**src/rtl/i_stream_buffer_pkg.sv**
```systemverilog
// Shared types for the instruction stream buffer (state encoding, entry tag record).
// Latency: n/a (types and constants only).
// Backpressure: n/a.
package i_stream_buffer_pkg;

    localparam int ADDR_WIDTH = 32;
    localparam int DATA_WIDTH = 32;
    localparam int ID_WIDTH   = 4;
    localparam int LEN_WIDTH  = 4;

    typedef enum logic [2:0] {
        SB_IDLE,
        SB_HIT_REPLAY,
        SB_FWD_ADDR,
        SB_FWD_DATA,
        SB_PF_ADDR,
        SB_PF_DATA
    } sb_state_t;

    // Tag side of one buffer entry; the data words live in a separate array
    // whose shape depends on the line-size parameter of the instantiating module.
    typedef struct packed {
        logic                  valid;
        logic [ADDR_WIDTH-1:0] tag;
    } sb_entry_t;

endpackage

```
**src/rtl/i_stream_buffer_if.sv**
```systemverilog
// Line-fill read channel (address + data handshakes) between I-cache, buffer and arbiter.
// Latency: n/a (wires only).
// Backpressure: valid/ready on both the address and the data channel.
interface i_stream_buffer_if;
    import i_stream_buffer_pkg::*;

    logic                  arvalid;
    logic                  arready;
    logic [ADDR_WIDTH-1:0] araddr;
    logic [ID_WIDTH-1:0]   arid;
    logic [LEN_WIDTH-1:0]  arlen;
    logic                  rvalid;
    logic                  rready;
    logic                  rlast;
    logic [ID_WIDTH-1:0]   rid;
    logic [DATA_WIDTH-1:0] rdata;

    modport master (
        output arvalid, araddr, arid, arlen, rready,
        input  arready, rvalid, rlast, rid, rdata
    );

    modport slave (
        input  arvalid, araddr, arid, arlen, rready,
        output arready, rvalid, rlast, rid, rdata
    );

endinterface

```
**src/rtl/i_stream_buffer_sb_line_store.sv**
```systemverilog
// Line storage for the stream buffer: data words, tags, valid bits and head-tag compare.
// Latency: writes take effect next cycle; read data and hit flag are combinational.
// Backpressure: none; the controller only writes when a beat is accepted.
module sb_line_store
    import i_stream_buffer_pkg::*;
#(
    parameter int DEPTH              = 2,
    parameter int BLOCK_OFFSET_WIDTH = 2,
    localparam int LINE_WORDS        = 1 << BLOCK_OFFSET_WIDTH,
    localparam int PTR_W             = (DEPTH > 1) ? $clog2(DEPTH) : 1
) (
    input  logic                          clk,
    input  logic                          rst_n,
    input  logic                          flush,
    input  logic                          wr_en,
    input  logic [PTR_W-1:0]              wr_idx,
    input  logic [BLOCK_OFFSET_WIDTH-1:0] wr_beat,
    input  logic [DATA_WIDTH-1:0]         wr_data,
    input  logic                          commit,
    input  logic [ADDR_WIDTH-1:0]         commit_tag,
    input  logic                          pop,
    input  logic [PTR_W-1:0]              rd_idx,
    input  logic [BLOCK_OFFSET_WIDTH-1:0] rd_beat,
    output logic [DATA_WIDTH-1:0]         rd_data,
    input  logic [ADDR_WIDTH-1:0]         lookup_addr,
    output logic                          head_hit
);

    logic [DATA_WIDTH-1:0] data_mem [DEPTH][LINE_WORDS];
    sb_entry_t             entry    [DEPTH];

    // Data words need no reset: an entry is only read after its valid bit is set.
    always_ff @(posedge clk) begin
        if (wr_en) begin
            data_mem[wr_idx][wr_beat] <= wr_data;
        end
    end

    // Tag/valid bookkeeping: flush on a demand miss, set on the last prefetch beat, clear on pop.
    always_ff @(posedge clk or negedge rst_n) begin
        if (!rst_n) begin
            for (int i = 0; i < DEPTH; i++) begin
                entry[i] <= '0;
            end
        end else if (flush) begin
            for (int i = 0; i < DEPTH; i++) begin
                entry[i].valid <= 1'b0;
            end
        end else begin
            if (commit) begin
                entry[wr_idx].valid <= 1'b1;
                entry[wr_idx].tag   <= commit_tag;
            end
            if (pop) begin
                entry[rd_idx].valid <= 1'b0;
            end
        end
    end

    assign rd_data  = data_mem[rd_idx][rd_beat];
    assign head_hit = entry[rd_idx].valid && (entry[rd_idx].tag == lookup_addr);

endmodule

```
**src/rtl/i_stream_buffer.sv**
```systemverilog
// Next-line I-prefetcher between I-cache fill port and arbiter read port 0 (I_STREAM_BUFFER_STATS_EN adds hit/miss counters).
// Latency: hit replays from T+1; miss issues downstream address at T+1, data passes through combinationally.
// Backpressure: up_rready stalls replay/forward beats; prefetch holds dn arvalid until accepted and blocks new requests.
module i_stream_buffer
    import i_stream_buffer_pkg::*;
#(
    parameter int DEPTH              = 2,
    parameter int BLOCK_OFFSET_WIDTH = 2
) (
    input  logic               clk,
    input  logic               rst_n,
    i_stream_buffer_if.slave   up,
    i_stream_buffer_if.master  dn
`ifdef I_STREAM_BUFFER_STATS_EN
    ,
    output logic [31:0]        hit_count,
    output logic [31:0]        miss_count
`endif
);

    localparam int LINE_WORDS = 1 << BLOCK_OFFSET_WIDTH;
    localparam int PTR_W      = (DEPTH > 1) ? $clog2(DEPTH) : 1;
    localparam int CNT_W      = $clog2(DEPTH + 1);
    localparam logic [BLOCK_OFFSET_WIDTH-1:0] LAST_BEAT = '1;

    sb_state_t                     state, state_nxt;
    logic [ADDR_WIDTH-1:0]         dem_addr;
    logic [ID_WIDTH-1:0]           dem_id;
    logic [LEN_WIDTH-1:0]          dem_len;
    logic [BLOCK_OFFSET_WIDTH-1:0] beat;
    logic [ADDR_WIDTH-1:0]         pf_addr;
    logic                          pf_armed;
    logic [PTR_W-1:0]              head, tail;
    logic [CNT_W-1:0]              count;

    logic                          head_hit;
    logic                          hit;
    logic                          req_accept;
    logic                          pf_beat;
    logic                          pf_done;
    logic                          replay_done;
    logic [DATA_WIDTH-1:0]         store_rd_data;

    function automatic logic [PTR_W-1:0] ptr_inc(input logic [PTR_W-1:0] p);
        return (p == PTR_W'(DEPTH - 1)) ? '0 : p + 1'b1;
    endfunction

    assign req_accept  = (state == SB_IDLE) && up.arvalid;
    assign hit         = head_hit && (count != '0);
    assign pf_beat     = (state == SB_PF_DATA) && dn.rvalid;
    assign pf_done     = pf_beat && dn.rlast;
    assign replay_done = (state == SB_HIT_REPLAY) && up.rready && (beat == LAST_BEAT);

    sb_line_store #(
        .DEPTH              (DEPTH),
        .BLOCK_OFFSET_WIDTH (BLOCK_OFFSET_WIDTH)
    ) u_store (
        .clk         (clk),
        .rst_n       (rst_n),
        .flush       (req_accept && !hit),
        .wr_en       (pf_beat),
        .wr_idx      (tail),
        .wr_beat     (beat),
        .wr_data     (dn.rdata),
        .commit      (pf_done),
        .commit_tag  (pf_addr),
        .pop         (replay_done),
        .rd_idx      (head),
        .rd_beat     (beat),
        .rd_data     (store_rd_data),
        .lookup_addr (up.araddr),
        .head_hit    (head_hit)
    );

    // State register.
    always_ff @(posedge clk or negedge rst_n) begin
        if (!rst_n) begin
            state <= SB_IDLE;
        end else begin
            state <= state_nxt;
        end
    end

    // Next-state and channel outputs; demand requests take priority over starting a prefetch.
    always_comb begin
        state_nxt  = state;
        up.arready = 1'b0;
        up.rvalid  = 1'b0;
        up.rlast   = 1'b0;
        up.rid     = '0;
        up.rdata   = '0;
        dn.arvalid = 1'b0;
        dn.araddr  = '0;
        dn.arid    = '0;
        dn.arlen   = '0;
        dn.rready  = 1'b0;
        case (state)
            SB_IDLE: begin
                up.arready = up.arvalid;
                if (up.arvalid) begin
                    state_nxt = hit ? SB_HIT_REPLAY : SB_FWD_ADDR;
                end else if (pf_armed && (count < CNT_W'(DEPTH))) begin
                    state_nxt = SB_PF_ADDR;
                end
            end
            SB_HIT_REPLAY: begin
                up.rvalid = 1'b1;
                up.rdata  = store_rd_data;
                up.rid    = dem_id;
                up.rlast  = (beat == LAST_BEAT);
                if (replay_done) begin
                    state_nxt = SB_IDLE;
                end
            end
            SB_FWD_ADDR: begin
                dn.arvalid = 1'b1;
                dn.araddr  = dem_addr;
                dn.arid    = dem_id;
                dn.arlen   = dem_len;
                if (dn.arready) begin
                    state_nxt = SB_FWD_DATA;
                end
            end
            SB_FWD_DATA: begin
                up.rvalid = dn.rvalid;
                up.rdata  = dn.rdata;
                up.rlast  = dn.rlast;
                up.rid    = dn.rid;
                dn.rready = up.rready;
                if (dn.rvalid && up.rready && dn.rlast) begin
                    state_nxt = SB_IDLE;
                end
            end
            SB_PF_ADDR: begin
                dn.arvalid = 1'b1;
                dn.araddr  = pf_addr;
                dn.arid    = dem_id;
                dn.arlen   = LEN_WIDTH'(LINE_WORDS - 1);
                if (dn.arready) begin
                    state_nxt = SB_PF_DATA;
                end
            end
            SB_PF_DATA: begin
                dn.rready = 1'b1;
                if (pf_done) begin
                    state_nxt = SB_IDLE;
                end
            end
            default: state_nxt = SB_IDLE;
        endcase
    end

    // Demand latch, beat counter, FIFO pointers and prefetch address tracking.
    always_ff @(posedge clk or negedge rst_n) begin
        if (!rst_n) begin
            dem_addr <= '0;
            dem_id   <= '0;
            dem_len  <= '0;
            beat     <= '0;
            pf_addr  <= '0;
            pf_armed <= 1'b0;
            head     <= '0;
            tail     <= '0;
            count    <= '0;
        end else begin
            if (req_accept) begin
                dem_addr <= up.araddr;
                dem_id   <= up.arid;
                dem_len  <= up.arlen;
                if (!hit) begin
                    // Miss restarts the stream right after the demanded line.
                    count    <= '0;
                    head     <= '0;
                    tail     <= '0;
                    pf_addr  <= up.araddr + ADDR_WIDTH'(LINE_WORDS);
                    pf_armed <= 1'b1;
                end
            end
            if ((state == SB_HIT_REPLAY) && up.rready) begin
                beat <= beat + 1'b1;
            end
            if (replay_done) begin
                head  <= ptr_inc(head);
                count <= count - 1'b1;
            end
            if (pf_beat) begin
                beat <= dn.rlast ? '0 : beat + 1'b1;
            end
            if (pf_done) begin
                tail    <= ptr_inc(tail);
                count   <= count + 1'b1;
                pf_addr <= pf_addr + ADDR_WIDTH'(LINE_WORDS);
            end
        end
    end

`ifdef I_STREAM_BUFFER_STATS_EN
    // Saturating classification counters for accepted demand requests.
    always_ff @(posedge clk or negedge rst_n) begin
        if (!rst_n) begin
            hit_count  <= '0;
            miss_count <= '0;
        end else if (req_accept) begin
            if (hit) begin
                if (hit_count != '1) hit_count <= hit_count + 1'b1;
            end else begin
                if (miss_count != '1) miss_count <= miss_count + 1'b1;
            end
        end
    end
`endif

endmodule
```
**src/flat_wrapper.sv**
```systemverilog
// flat-port wrapper written by rule: the top's interface ports become plain ports
module i_stream_buffer_flat import i_stream_buffer_pkg::*;
#(
    parameter int DEPTH              = 2,
    parameter int BLOCK_OFFSET_WIDTH = 2
)
  (clk, rst_n, up_arvalid, up_araddr, up_arid, up_arlen, up_rready, up_arready, up_rvalid, up_rlast, up_rid, up_rdata, dn_arvalid, dn_araddr, dn_arid, dn_arlen, dn_rready, dn_arready, dn_rvalid, dn_rlast, dn_rid, dn_rdata);
  i_stream_buffer_if up_i ();
  i_stream_buffer_if dn_i ();
  input  logic clk;
  input  logic rst_n;
  input wire logic [$bits(up_i.arvalid)-1:0] up_arvalid;
  input wire logic [$bits(up_i.araddr)-1:0] up_araddr;
  input wire logic [$bits(up_i.arid)-1:0] up_arid;
  input wire logic [$bits(up_i.arlen)-1:0] up_arlen;
  input wire logic [$bits(up_i.rready)-1:0] up_rready;
  output wire logic [$bits(up_i.arready)-1:0] up_arready;
  output wire logic [$bits(up_i.rvalid)-1:0] up_rvalid;
  output wire logic [$bits(up_i.rlast)-1:0] up_rlast;
  output wire logic [$bits(up_i.rid)-1:0] up_rid;
  output wire logic [$bits(up_i.rdata)-1:0] up_rdata;
  output wire logic [$bits(dn_i.arvalid)-1:0] dn_arvalid;
  output wire logic [$bits(dn_i.araddr)-1:0] dn_araddr;
  output wire logic [$bits(dn_i.arid)-1:0] dn_arid;
  output wire logic [$bits(dn_i.arlen)-1:0] dn_arlen;
  output wire logic [$bits(dn_i.rready)-1:0] dn_rready;
  input wire logic [$bits(dn_i.arready)-1:0] dn_arready;
  input wire logic [$bits(dn_i.rvalid)-1:0] dn_rvalid;
  input wire logic [$bits(dn_i.rlast)-1:0] dn_rlast;
  input wire logic [$bits(dn_i.rid)-1:0] dn_rid;
  input wire logic [$bits(dn_i.rdata)-1:0] dn_rdata;
  assign up_i.arvalid = up_arvalid;
  assign up_i.araddr = up_araddr;
  assign up_i.arid = up_arid;
  assign up_i.arlen = up_arlen;
  assign up_i.rready = up_rready;
  assign up_arready = up_i.arready;
  assign up_rvalid = up_i.rvalid;
  assign up_rlast = up_i.rlast;
  assign up_rid = up_i.rid;
  assign up_rdata = up_i.rdata;
  assign dn_arvalid = dn_i.arvalid;
  assign dn_araddr = dn_i.araddr;
  assign dn_arid = dn_i.arid;
  assign dn_arlen = dn_i.arlen;
  assign dn_rready = dn_i.rready;
  assign dn_i.arready = dn_arready;
  assign dn_i.rvalid = dn_rvalid;
  assign dn_i.rlast = dn_rlast;
  assign dn_i.rid = dn_rid;
  assign dn_i.rdata = dn_rdata;
  i_stream_buffer #(.DEPTH(DEPTH), .BLOCK_OFFSET_WIDTH(BLOCK_OFFSET_WIDTH)) u_core (.clk(clk), .rst_n(rst_n), .up(up_i), .dn(dn_i));
endmodule
```
**config.mk**
```make
export PLATFORM = ihp-sg13g2
export DESIGN_NAME = i_stream_buffer_flat
export DESIGN_NICKNAME = d
export VERILOG_FILES = /design/src/rtl/i_stream_buffer_pkg.sv /design/src/rtl/i_stream_buffer_if.sv /design/src/rtl/i_stream_buffer_sb_line_store.sv /design/src/rtl/i_stream_buffer.sv /design/src/flat_wrapper.sv
export SDC_FILE = /design/constraint.sdc
export NUM_CORES = 1
export LEC_CHECK = 0
export BUFFER_PORTS_ARGS = -buffer_cell sg13g2_buf_2
export CAP_MARGIN = 10
export CELL_PAD_IN_SITES_DETAIL_PLACEMENT = 0
export CELL_PAD_IN_SITES_GLOBAL_PLACEMENT = 2
export CORE_UTILIZATION = 40
export DETAILED_ROUTE_END_ITERATION = 12
export GPL_TIMING_DRIVEN = 0
export HOLD_SLACK_MARGIN = 0.15
export PLACE_DENSITY_LB_ADDON = 0.3
export SLEW_MARGIN = 20
export SYNTH_ARGS = -nofsm -noshare
export SYNTH_HDL_FRONTEND = slang
export SYNTH_SLANG_ARGS = --single-unit
```
**constraint.sdc**
```tcl
create_clock -name clk -period 2.1 [get_ports clk]
set_input_delay 0.315 -clock clk [delete_from_list [all_inputs] [get_ports clk]]
set_output_delay 0.315 -clock clk [all_outputs]
set_load 0.02 [all_outputs]
```
==> metrics list, run 1 <==
* Result of the run: complete, but fails checks
* Failing checks: setup timing
- After clock tree synthesis, the clock-pin slew on the worst setup and hold paths is 0.03 ns.
- In this run, synthesis produced a sequential element count of about 400.
- Synthesis warning total: 1
- Mean instance size in the synthesized netlist: 21.5 um^2
- In the post-synthesis netlist, the biggest area contributors are dfrbpq_1 52%, mux2_1 20%, mux4_1 6.4%.
- After layout, the worst setup slack is -0.287 ns.
* Synth cell count leaders: 417 x mux2_1, 404 x dfrbpq_1, 140 x buf_1, 103 x inv_1, 76 x a22oi_1
- Final antenna-violating net count: 0
- Synthesized cell area: 0.0380 mm^2
* Fraction of synthesized cell area taken by the top area cell type: 0.520
- The congestion estimate from routability-driven global placement came to a little under 0.5.
- Port buffering added 100 buffers.
- Leakage power summed over all cells: 3310 nW
- Timing would allow up to roughly 0.42 GHz.
- STA classifies the critical path endpoint as a flop.
- Worst Setup Start Kind: flop
* Full die area: 0.118 mm^2
- The first global-routing pass estimated 136 mm of wire.
* Netlist cell types: 37
* Ordered cell list for the critical path: buf_16 > buf_16 > buf_16 > mux2_1 > xnor2_1 > nand4_1 > nor4_2 > buf_2 > nand3_1 > buf_4 > buf_16 > buf_16 > buf_16 > buf_16 > buf_1 > buf_16 > a22oi_1 > o21ai_1
- Final setup violation count: 41
- CTS placed an instance of buf_16 at the clock tree root.
* Tightest Hold Check Type: input pin to flop
- The share of the Yosys chip area taken by registers is 0.520.
* DRT Metal2 WL: 46.5 mm
* Pins Over Slew Limit: 0
- For this run, design rule violations remaining after detail routing come to 0.
- Number of antenna violations at the first check in global routing: 0
- Number of max-fanout violations in the final report: 0
* Power per unit of standard cell area: ~700 mW/mm^2
- The pre-antenna-repair detailed-routing pass consisted of 5 iterations.
- After routing the design area is 0.0467 mm^2.
- Count of placed standard cells in the final layout, fillers left out: around 2400
- TritonCTS buffer count: 60
- The placed instances occupy a cell area of 0.0420 mm^2.
- Together, buffers and inverters on the worst path number 11.
- Dividing the detail-routed via count by the number of cells gives 6.33.
- Fraction of layout cells with a size suffix above 1: 0.179
* Maximum number of buffers from clock root to sink: 3
- Dpl cells: 2286
* Cells after Synth: 1770
- Num ports: 164
* Clock sink total: 404
- Most prevalent standard cell on the critical path: buf_16
* Clock latency of the later-clocked register in the worst-skew pair: 0.29 ns
- Layout area overhead: 22.9%
* Routed length on Metal3: 45.9 mm
- Count of fill cells added during filler insertion: 5167
- On the final layout, the worst hold slack is 0.217 ns.
- Final number of hold-violating endpoints: 0
- Setup repair after global routing could not meet its margin everywhere.
- The total overflow left after global routing is 0.
- Post-route clock skew: 0.00749 ns
- For the pin with the worst max-slew slack, the measured transition is 0.421 ns.
* Routed wl Metal4: 2.23 mm
- Number of tap cells added at floorplan: 0
- In the finished design, the share of the clock period the worst path needs comes to 1.14.
- Shortest period the worst path allows: 2.39 ns
- The floorplan has 81 rows.
- DPL Wire Length: 72.2 mm
- The die is around 340 um tall.
- For the worst setup path, the data required time is 2.26 ns.
- The core region is ~0.094 mm^2.
- Of all nets on the critical path, the largest fanout is 6.
* Starting utilization of the core area: 0.404
- The via count of the first global-routing pass was between 15000 and 20000.
- Entering global routing, the biggest net connects 9 pins.
* Max-slew headroom at the worst pin: 0.832
* Worst EP arrival: 2.55 ns
- WL per Instance: 39.7 um
* Dominant cell type by area after synthesis: dfrbpq_1
- The H-tree was split into 3 levels.
* Commonest register cell after synthesis: dfrbpq_1
* Number of violations of the max-capacitance limit: 0
* Slowest stage cell on the critical path: nand4_1
- The number of antenna diodes in the final layout is 0.
- Worst VDD drop: 9.72 mV
- Vias after detailed routing: 15100
* Family of cells with the greatest summed delay on the critical path: buffers and inverters
- Among all cell types in the netlist, the one instantiated most often is mux2_1.
- The critical path is of the flop to flop type.
* 1st-iter DRT viols: 842
* CTS tree: done
- The completed layout was analyzed and its total power is 32.9 mW.
- Wire length after detailed routing: 94.6 mm
- In this run the horizontal extent of the chip is 343 um.
- For this run, the slowest stage of the critical path takes 0.40 ns.
- Total GRT Usage: 0.103
* Total number of nets in the final design: 2463
==> placed cells by master, fill, tap and decap left out, types with 16 or more instances in the layout <==
| cell type | Yosys | final |
|---|---|---|
| a22oi_1 | 76 | 76 |
| buf_4 | 21 | 66 |
| nand4_1 | 16 | 16 |
| nand3_1 | 39 | 39 |
| mux4_1 | 64 | 64 |
| buf_8 | 7 | 43 |
| buf_2 | 56 | 200 |
| mux2_1 | 417 | 417 |
| nand2b_1 | 17 | 17 |
| o21ai_1 | 71 | 71 |
| inv_1 | 103 | 103 |
| a21oi_1 | 46 | 36 |
| buf_16 | 4 | 82 |
| nor3_1 | 25 | 22 |
| dfrbpq_1 | 404 | 402 |
| nor2_1 | 44 | 40 |
| buf_1 | 140 | 195 |
| a221oi_1 | 22 | 22 |
| xnor2_1 | 30 | 30 |
| tiehi | 1 | 256 |
| nand2_1 | 68 | 68 |
| and2_1 | 28 | 26 |
==> metrics by stage <==
stage | setup TNS (ns) | util | worst slack, ns
final | -7.75 | 0.496 | -0.287
after floorplan | 0 | - | 0.372
after global routing | -12.16 | 0.496 | -0.389
after CTS | -6.69 | 0.491 | -0.263
after detailed placement | -88.94 | 0.445 | -1.56
after global placement | -62.64 | 0.433 | -0.461
==> state kept, by name, indices dropped and copies added, names as in the netlist, 2 cells and up <==
| name | cells |
|---|---|
| u_core.u_store.data_mem | 256 |
| u_core.count | 2 |
| u_core.state | 3 |
| u_core.dem_len | 4 |
| u_core.dem_id | 4 |
| u_core.beat | 2 |
| u_core.dem_addr | 32 |
| u_core.u_store.entry | 66 |
| u_core.pf_addr | 32 |
==> cell type report <==
type / instances / area [um^2] / area share
buffer: 224 / 2310 / 0.0494
inverter: 103 / 561 / 0.0120
tie: 256 / 1860 / 0.0397
multi-input combinational: 1034 / 15600 / 0.334
sequential: 404 / 19800 / 0.423
clock buffer: 65 / 2950 / 0.0631
clock inverter: 1 / 10.9 / 0.000233
timing repair buffer: 297 / 3660 / 0.0784
==> worst register-to-register path, stage by stage, from the launching register on <==
cell	delay, ns
dfrbpq_2	0.20
buf_16	0.08
buf_16	0.06
buf_16	0.06
mux2_1	0.16
xnor2_1	0.13
nand4_1	0.40
nor4_2	0.19
buf_2	0.14
nand3_1	0.09
buf_4	0.11
buf_16	0.08
buf_16	0.07
buf_16	0.07
buf_16	0.07
buf_1	0.10
buf_16	0.09
a22oi_1	0.07
o21ai_1	0.08
==> worst paths after layout <==
path	startpoint	end	cells past startpoint	slack, ns
worst max-delay path	u_core.head$_DFFE_PN0P_	u_core.pf_addr[20]$_DFFE_PN0P_	18	-0.29
worst min-delay path	up_arlen[1]	u_core.dem_len[1]$_DFFE_PN0P_	2	0.22
worst max register to register	u_core.head$_DFFE_PN0P_	u_core.pf_addr[20]$_DFFE_PN0P_	18	-0.29
worst min register to register	u_core.u_store.entry[13]$_DFFE_PN0N_	u_core.u_store.entry[13]$_DFFE_PN0N_	2	0.28
max in group asynchronous	rst_n	u_core.dem_addr[19]$_DFFE_PN0P_	6	0.68
min in group asynchronous	rst_n	u_core.u_store.entry[51]$_DFFE_PN0N_	3	0.59
==> power by group <==
part / switching [mW] / internal, mW
combinational: 4.70 / 5.67
sequential: 0.960 / 14.7
clock: 2.42 / 4.50
total: 8.08 / 24.8
==> cells by family after synthesis <==
logic type / share of synthesized area
muxes: 0.263
DFF: 0.520
buffers and inverters: 0.0719
and+or+nand+nor: 0.0685
AOI/OAI and AO/OA: 0.0630
xor gates and xnor gates: 0.0130
other: 0.000191
==> timing repair <==
action / 4_1_cts / 5_1_grt
setup endpoints to repair: 372 / 343
resized for setup: 210 / 86
setup buffers: 27 / 10
hold buffers: 0 / 0
pin swaps: 28 / 21
==> per-layer routing <==
layer,part of all wire,up-vias,GRT usage
Metal4,0.024,8,0.00150
Metal2,0.49,7180,0.232
Metal3,0.48,300,0.182
Metal5,0.00014,-,0
Metal1,-,7594,-
No activity file was read; power rests on OpenSTA's default activity.
==> run 2: changes to the inputs <==
--- a/config.mk
+++ b/config.mk
@@ -6,10 +6,11 @@
 export NUM_CORES = 1
 export LEC_CHECK = 0
 export BUFFER_PORTS_ARGS = -buffer_cell sg13g2_buf_2
-export CAP_MARGIN = 10
+export CAP_MARGIN = 25
 export CELL_PAD_IN_SITES_DETAIL_PLACEMENT = 0
 export CELL_PAD_IN_SITES_GLOBAL_PLACEMENT = 2
 export CORE_UTILIZATION = 40
+export CTS_CLUSTER_SIZE = 4
 export DETAILED_ROUTE_END_ITERATION = 12
 export GPL_TIMING_DRIVEN = 0
 export HOLD_SLACK_MARGIN = 0.15
@@ -17,4 +18,5 @@
 export SLEW_MARGIN = 20
 export SYNTH_ARGS = -nofsm -noshare
 export SYNTH_HDL_FRONTEND = slang
+export SYNTH_HIERARCHICAL = 1
 export SYNTH_SLANG_ARGS = --single-unit
==> metrics list, run 2 <==
* Final number of hold-violating endpoints: 0 (unchanged)
- Fraction of layout cells with a size suffix above 1: 0.225 (+0.0460)
- Number of violations of the max-capacitance limit: 0 (unchanged)
- Data required time of the worst path: 2.31 ns (+0.05 ns)
- The cell area after synthesis is 0.0376 mm^2 (-1.1%).
* Post-route clock skew: 0.0111 ns (+0.00364 ns)
- Setup repair after global routing could not meet its margin everywhere.
- The chip height was 342 um (-0.49%).
* Final core area utilization: 0.548 (+0.0520)
* Flip-flop count of the largest register, all copies and words added: 256 (unchanged)
- The average wire per standard cell is 38.9 um (-1.9%).
- Among the stages of the critical path, the cell type that occurs most often is buf_16.
- The total number of yosys warnings came to 5 (+4).
- The proportion of netlist area held by the largest area contributor came to 0.526 (+0.00570).
- Total power after layout: 38.6 mW (+17%)
* Ordered cell list for the critical path: buf_16 > buf_16 > buf_16 > buf_2 > mux2_1 > xor2_1 > nor4_1 > nand4_1 > nor4_2 > o21ai_1 > nand2_1 > buf_8 > inv_8 > buf_16 > buf_16 > buf_16 > nand3b_1 > buf_8 > buf_16 > buf_16 > mux2_1
- The clock buffer count from CTS is 118 (+97%).
- Routed wl Metal4: 3.31 mm (+48%)
- The worst hold path cell count was 2 (unchanged).
* Worst Setup Start Kind: flop
- The count of final setup violators came to 104 (+150%).
- Cells after Synth: 1682 (-5.0%)
- Pins Over Slew Limit: 0 (unchanged)
- Critical path's largest stage delay: 0.28 ns (-0.12 ns)
* Worst VDD drop: 12.6 mV (+29%)
- The run finished, with violations left.
* Tightest Hold Check Type: input pin to flop
* Achievable frequency: 0.378 GHz (-9.7%)
- CTS tree: done
* Routed vias/inst: 6.40 (+1.2%)
* Post-synthesis sequential area ratio: 0.526 (+0.00570)
* Number of max-fanout violations in the final report: 1 (+1)
- Leading cell type in the layout, fill and taps excluded: mux2_1
- DPL Wire Length: 70.8 mm (-1.9%)
* Most common cell in the netlist: mux2_1
* Via count of the first global-routing pass: 16100 (-1.1%)
- Site Rows: 80 (-1.2%)
- The clock sink count is 404 (unchanged).
- Commonest register cell after synthesis: dfrbpq_1
- The power density normalized to cell area is 761 mW/mm^2 (+8.1%).
- The maximum fanout encountered on the critical timing path came to 8 (+2).
- The final-stage net count came to 2491 (+1.1%).
* Placeable core area: 0.0926 mm^2 (-1.7%)
- The largest registers in the layout are u_core/u_store/data_mem (256), u_core/u_store/entry (66).
- Wire length after detailed routing: 94.1 mm (-0.52%)
* Layout area overhead: 34.9%
- Synth area leaders: dfrbpq_1 53%, mux2_1 21%, mux4_1 6.5%
- Clock tree root buffer cell: buf_16
- Vias after detailed routing: 15500 (+2.6%)
- The slew of the pin with the lowest slew margin was 0.434 ns (+0.0129 ns).
* Diode insertion count for antenna repair: 0 (unchanged)
- The slowest stage of the critical path is the nand4_1 cell.
- Num ports: 164 (unchanged)
- The Metal2 layer wirelength in the final routing is 51.0 mm (+9.7%).
- The number of distinct library cells after synthesis came to 42 (+14%).
- GRT overflow: 0 (unchanged)
* Final weighted congestion in routability-driven placement: 0.481 (-0.62%)
- The number of antenna violations at the first check in global routing came to 0 (unchanged).
- Starting utilization of the core area: 0.406 (+0.00250)
- Crit end category: flop
- The post-route fraction of the period consumed by the critical path came to 1.26 (+0.122).
- The headroom to the max-slew limit is 0.827 (-0.00515).
- The synthesized flop and latch total is 404 (unchanged).
- The remaining antenna violation count is 0 (unchanged).
- The number of cells traversed by the worst register-to-register path is 21 (+3).
- The die boundary width is 342 um (-0.49%).
- Most flop-heavy register: u_core/u_store/data_mem
- The minimum clock period was 2.64 ns (+0.257 ns).
- The clock transition time at the flip-flop clock pins of the worst setup and hold paths is 0.02 ns (about the same).
- The synthesized design spends more area on one cell type than any other, namely dfrbpq_1.
- Synth cell count leaders: 432 x mux2_1, 404 x dfrbpq_1, 115 x nand2_1, 93 x a21oi_1, 87 x buf_1
* PnR worst setup slack: -0.544 ns (-0.257 ns)
- The Metal3 wire length was 39.8 mm (-13%).
- The aggregate global-route resource usage is 0.104 (+0.000442).
- Maximum number of pins on one net before global-route repair: 17 (+8)
- Detailed-router iteration count before antenna repair: 5 (unchanged)
- Worst EP arrival: 2.85 ns (+0.30 ns)
* Mean instance size in the synthesized netlist: 22.4 um^2 (+4.1%)
- The DRC violation count after routing is 0 (unchanged).
* Critical path class: flop to flop
- Worst setup slack before clock tree synthesis: -2.43 ns (-0.873 ns)
- 1st-iter DRT viols: 754 (-10%)
* Maximum number of buffers from clock root to sink: 3 (unchanged)
- In the layout the commonest cells are 431 x mux2_1, 402 x dfrbpq_1, 256 x tiehi.
- The inserted tap cell count is 0 (unchanged).
- H-tree levels: 4 (+1)
* Global-route wire length before repair: 135 mm (-0.15%)
- The area of the die is 0.117 mm^2 (-0.98%).
- The checks that failed: fanout limit, setup timing.
* Worst hold slack: 0.214 ns (-0.00283 ns)
- The static leakage power came to 3090 nW (-6.8%).
* Number of port buffers: 163 (+63%)
* Clock latency of the later-clocked register in the worst-skew pair: 0.34 ns (+0.05 ns)
-- run 2: cell types whose count changed after synthesis, sizes merged, moves of 21 or more --
cell | before | now
nand3 | 39 | 15
a21oi | 47 | 93
a22oi | 76 | 39
buf | 228 | 157
nand2 | 71 | 116
xor2 | 4 | 25
inv | 103 | 67
-- run 2: cell type report --
type	count	area [um^2]
Sequential cell	404	19800
Fill cell	4749	41800
Multi-Input combinational cell	1053	15900
Inverter	67	392
Clock buffer	129	5850
Buffer	154	2300
Timing Repair Buffer	354	4630
Tie cell	256	1860
-- run 2: logic make-up after synthesis --
family,Yosys count,synth area share
buffers and inverters,224,0.0568
flip-flops,404,0.526
AO/OA/AOI/OAI,217,0.0581
other,1,0.000193
AND/OR/NAND/NOR,304,0.0717
XOR/XNOR,35,0.0135
multiplexers,497,0.274
-- run 2: final timing paths --
check	from	to	slack [ns]
max in group asynchronous	rst_n	u_core/dem_addr[0]$_DFFE_PN0P_	0.61
worst min register to register	u_core/tail$_DFFE_PN0P_	u_core/tail$_DFFE_PN0P_	0.29
worst min-delay path	up_araddr[22]	u_core/dem_addr[22]$_DFFE_PN0P_	0.21
min in group asynchronous	rst_n	u_core/pf_addr[6]$_DFFE_PN0P_	0.42
worst max register to register	u_core/head$_DFFE_PN0P_	u_core/u_store/entry[16]$_DFFE_PN0N_	-0.54
worst max-delay path	u_core/head$_DFFE_PN0P_	u_core/u_store/entry[16]$_DFFE_PN0N_	-0.54
-- run 2: per-layer routing --
metal,part of all wire,GRT usage,vias to the layer above
Metal5,0.00052,0,-
Metal4,0.035,0.00398,9
Metal3,0.42,0.159,411
Metal2,0.54,0.261,7389
Metal1,-,-,7666
-- run 2: power by group --
group	internal, mW	switching, mW
Combinational	6.14	4.61
Clock	8.87	3.23
Sequential	14.6	1.23
Total	29.6	9.07
-- run 2: what timing repair did --
item | 4_1_cts | 5_1_grt
pin swaps | 22 | 25
resized for setup | 267 | 77
setup buffers | 34 | 27
setup endpoints to repair | 172 | 238
hold endpoints to repair | 8 | 0
hold buffers | 8 | 0
-- run 2: worst max-delay path, delay by kind of cell (launching register included) --
family | cells | cell delay, ns
buffers and inverters | 12 | 0.94
and+or+nand+nor | 5 | 0.81
muxes | 2 | 0.30
DFF | 1 | 0.22
xor gates and xnor gates | 1 | 0.13
AOI/OAI and AO/OA | 1 | 0.13
-- run 2: per-stage QoR --
step | instances | cell area, um^2 | setup TNS, ns
2_1_floorplan | 1937 | 39500 | 0
3_3_place_gp | 2100 | 41000 | -119.32
3_5_place_dp | 2225 | 41900 | -231.75
4_1_cts | 2395 | 50100 | -47.17
5_1_grt | 2417 | 50800 | -64.97
6_report | 2417 | 50800 | -48.68
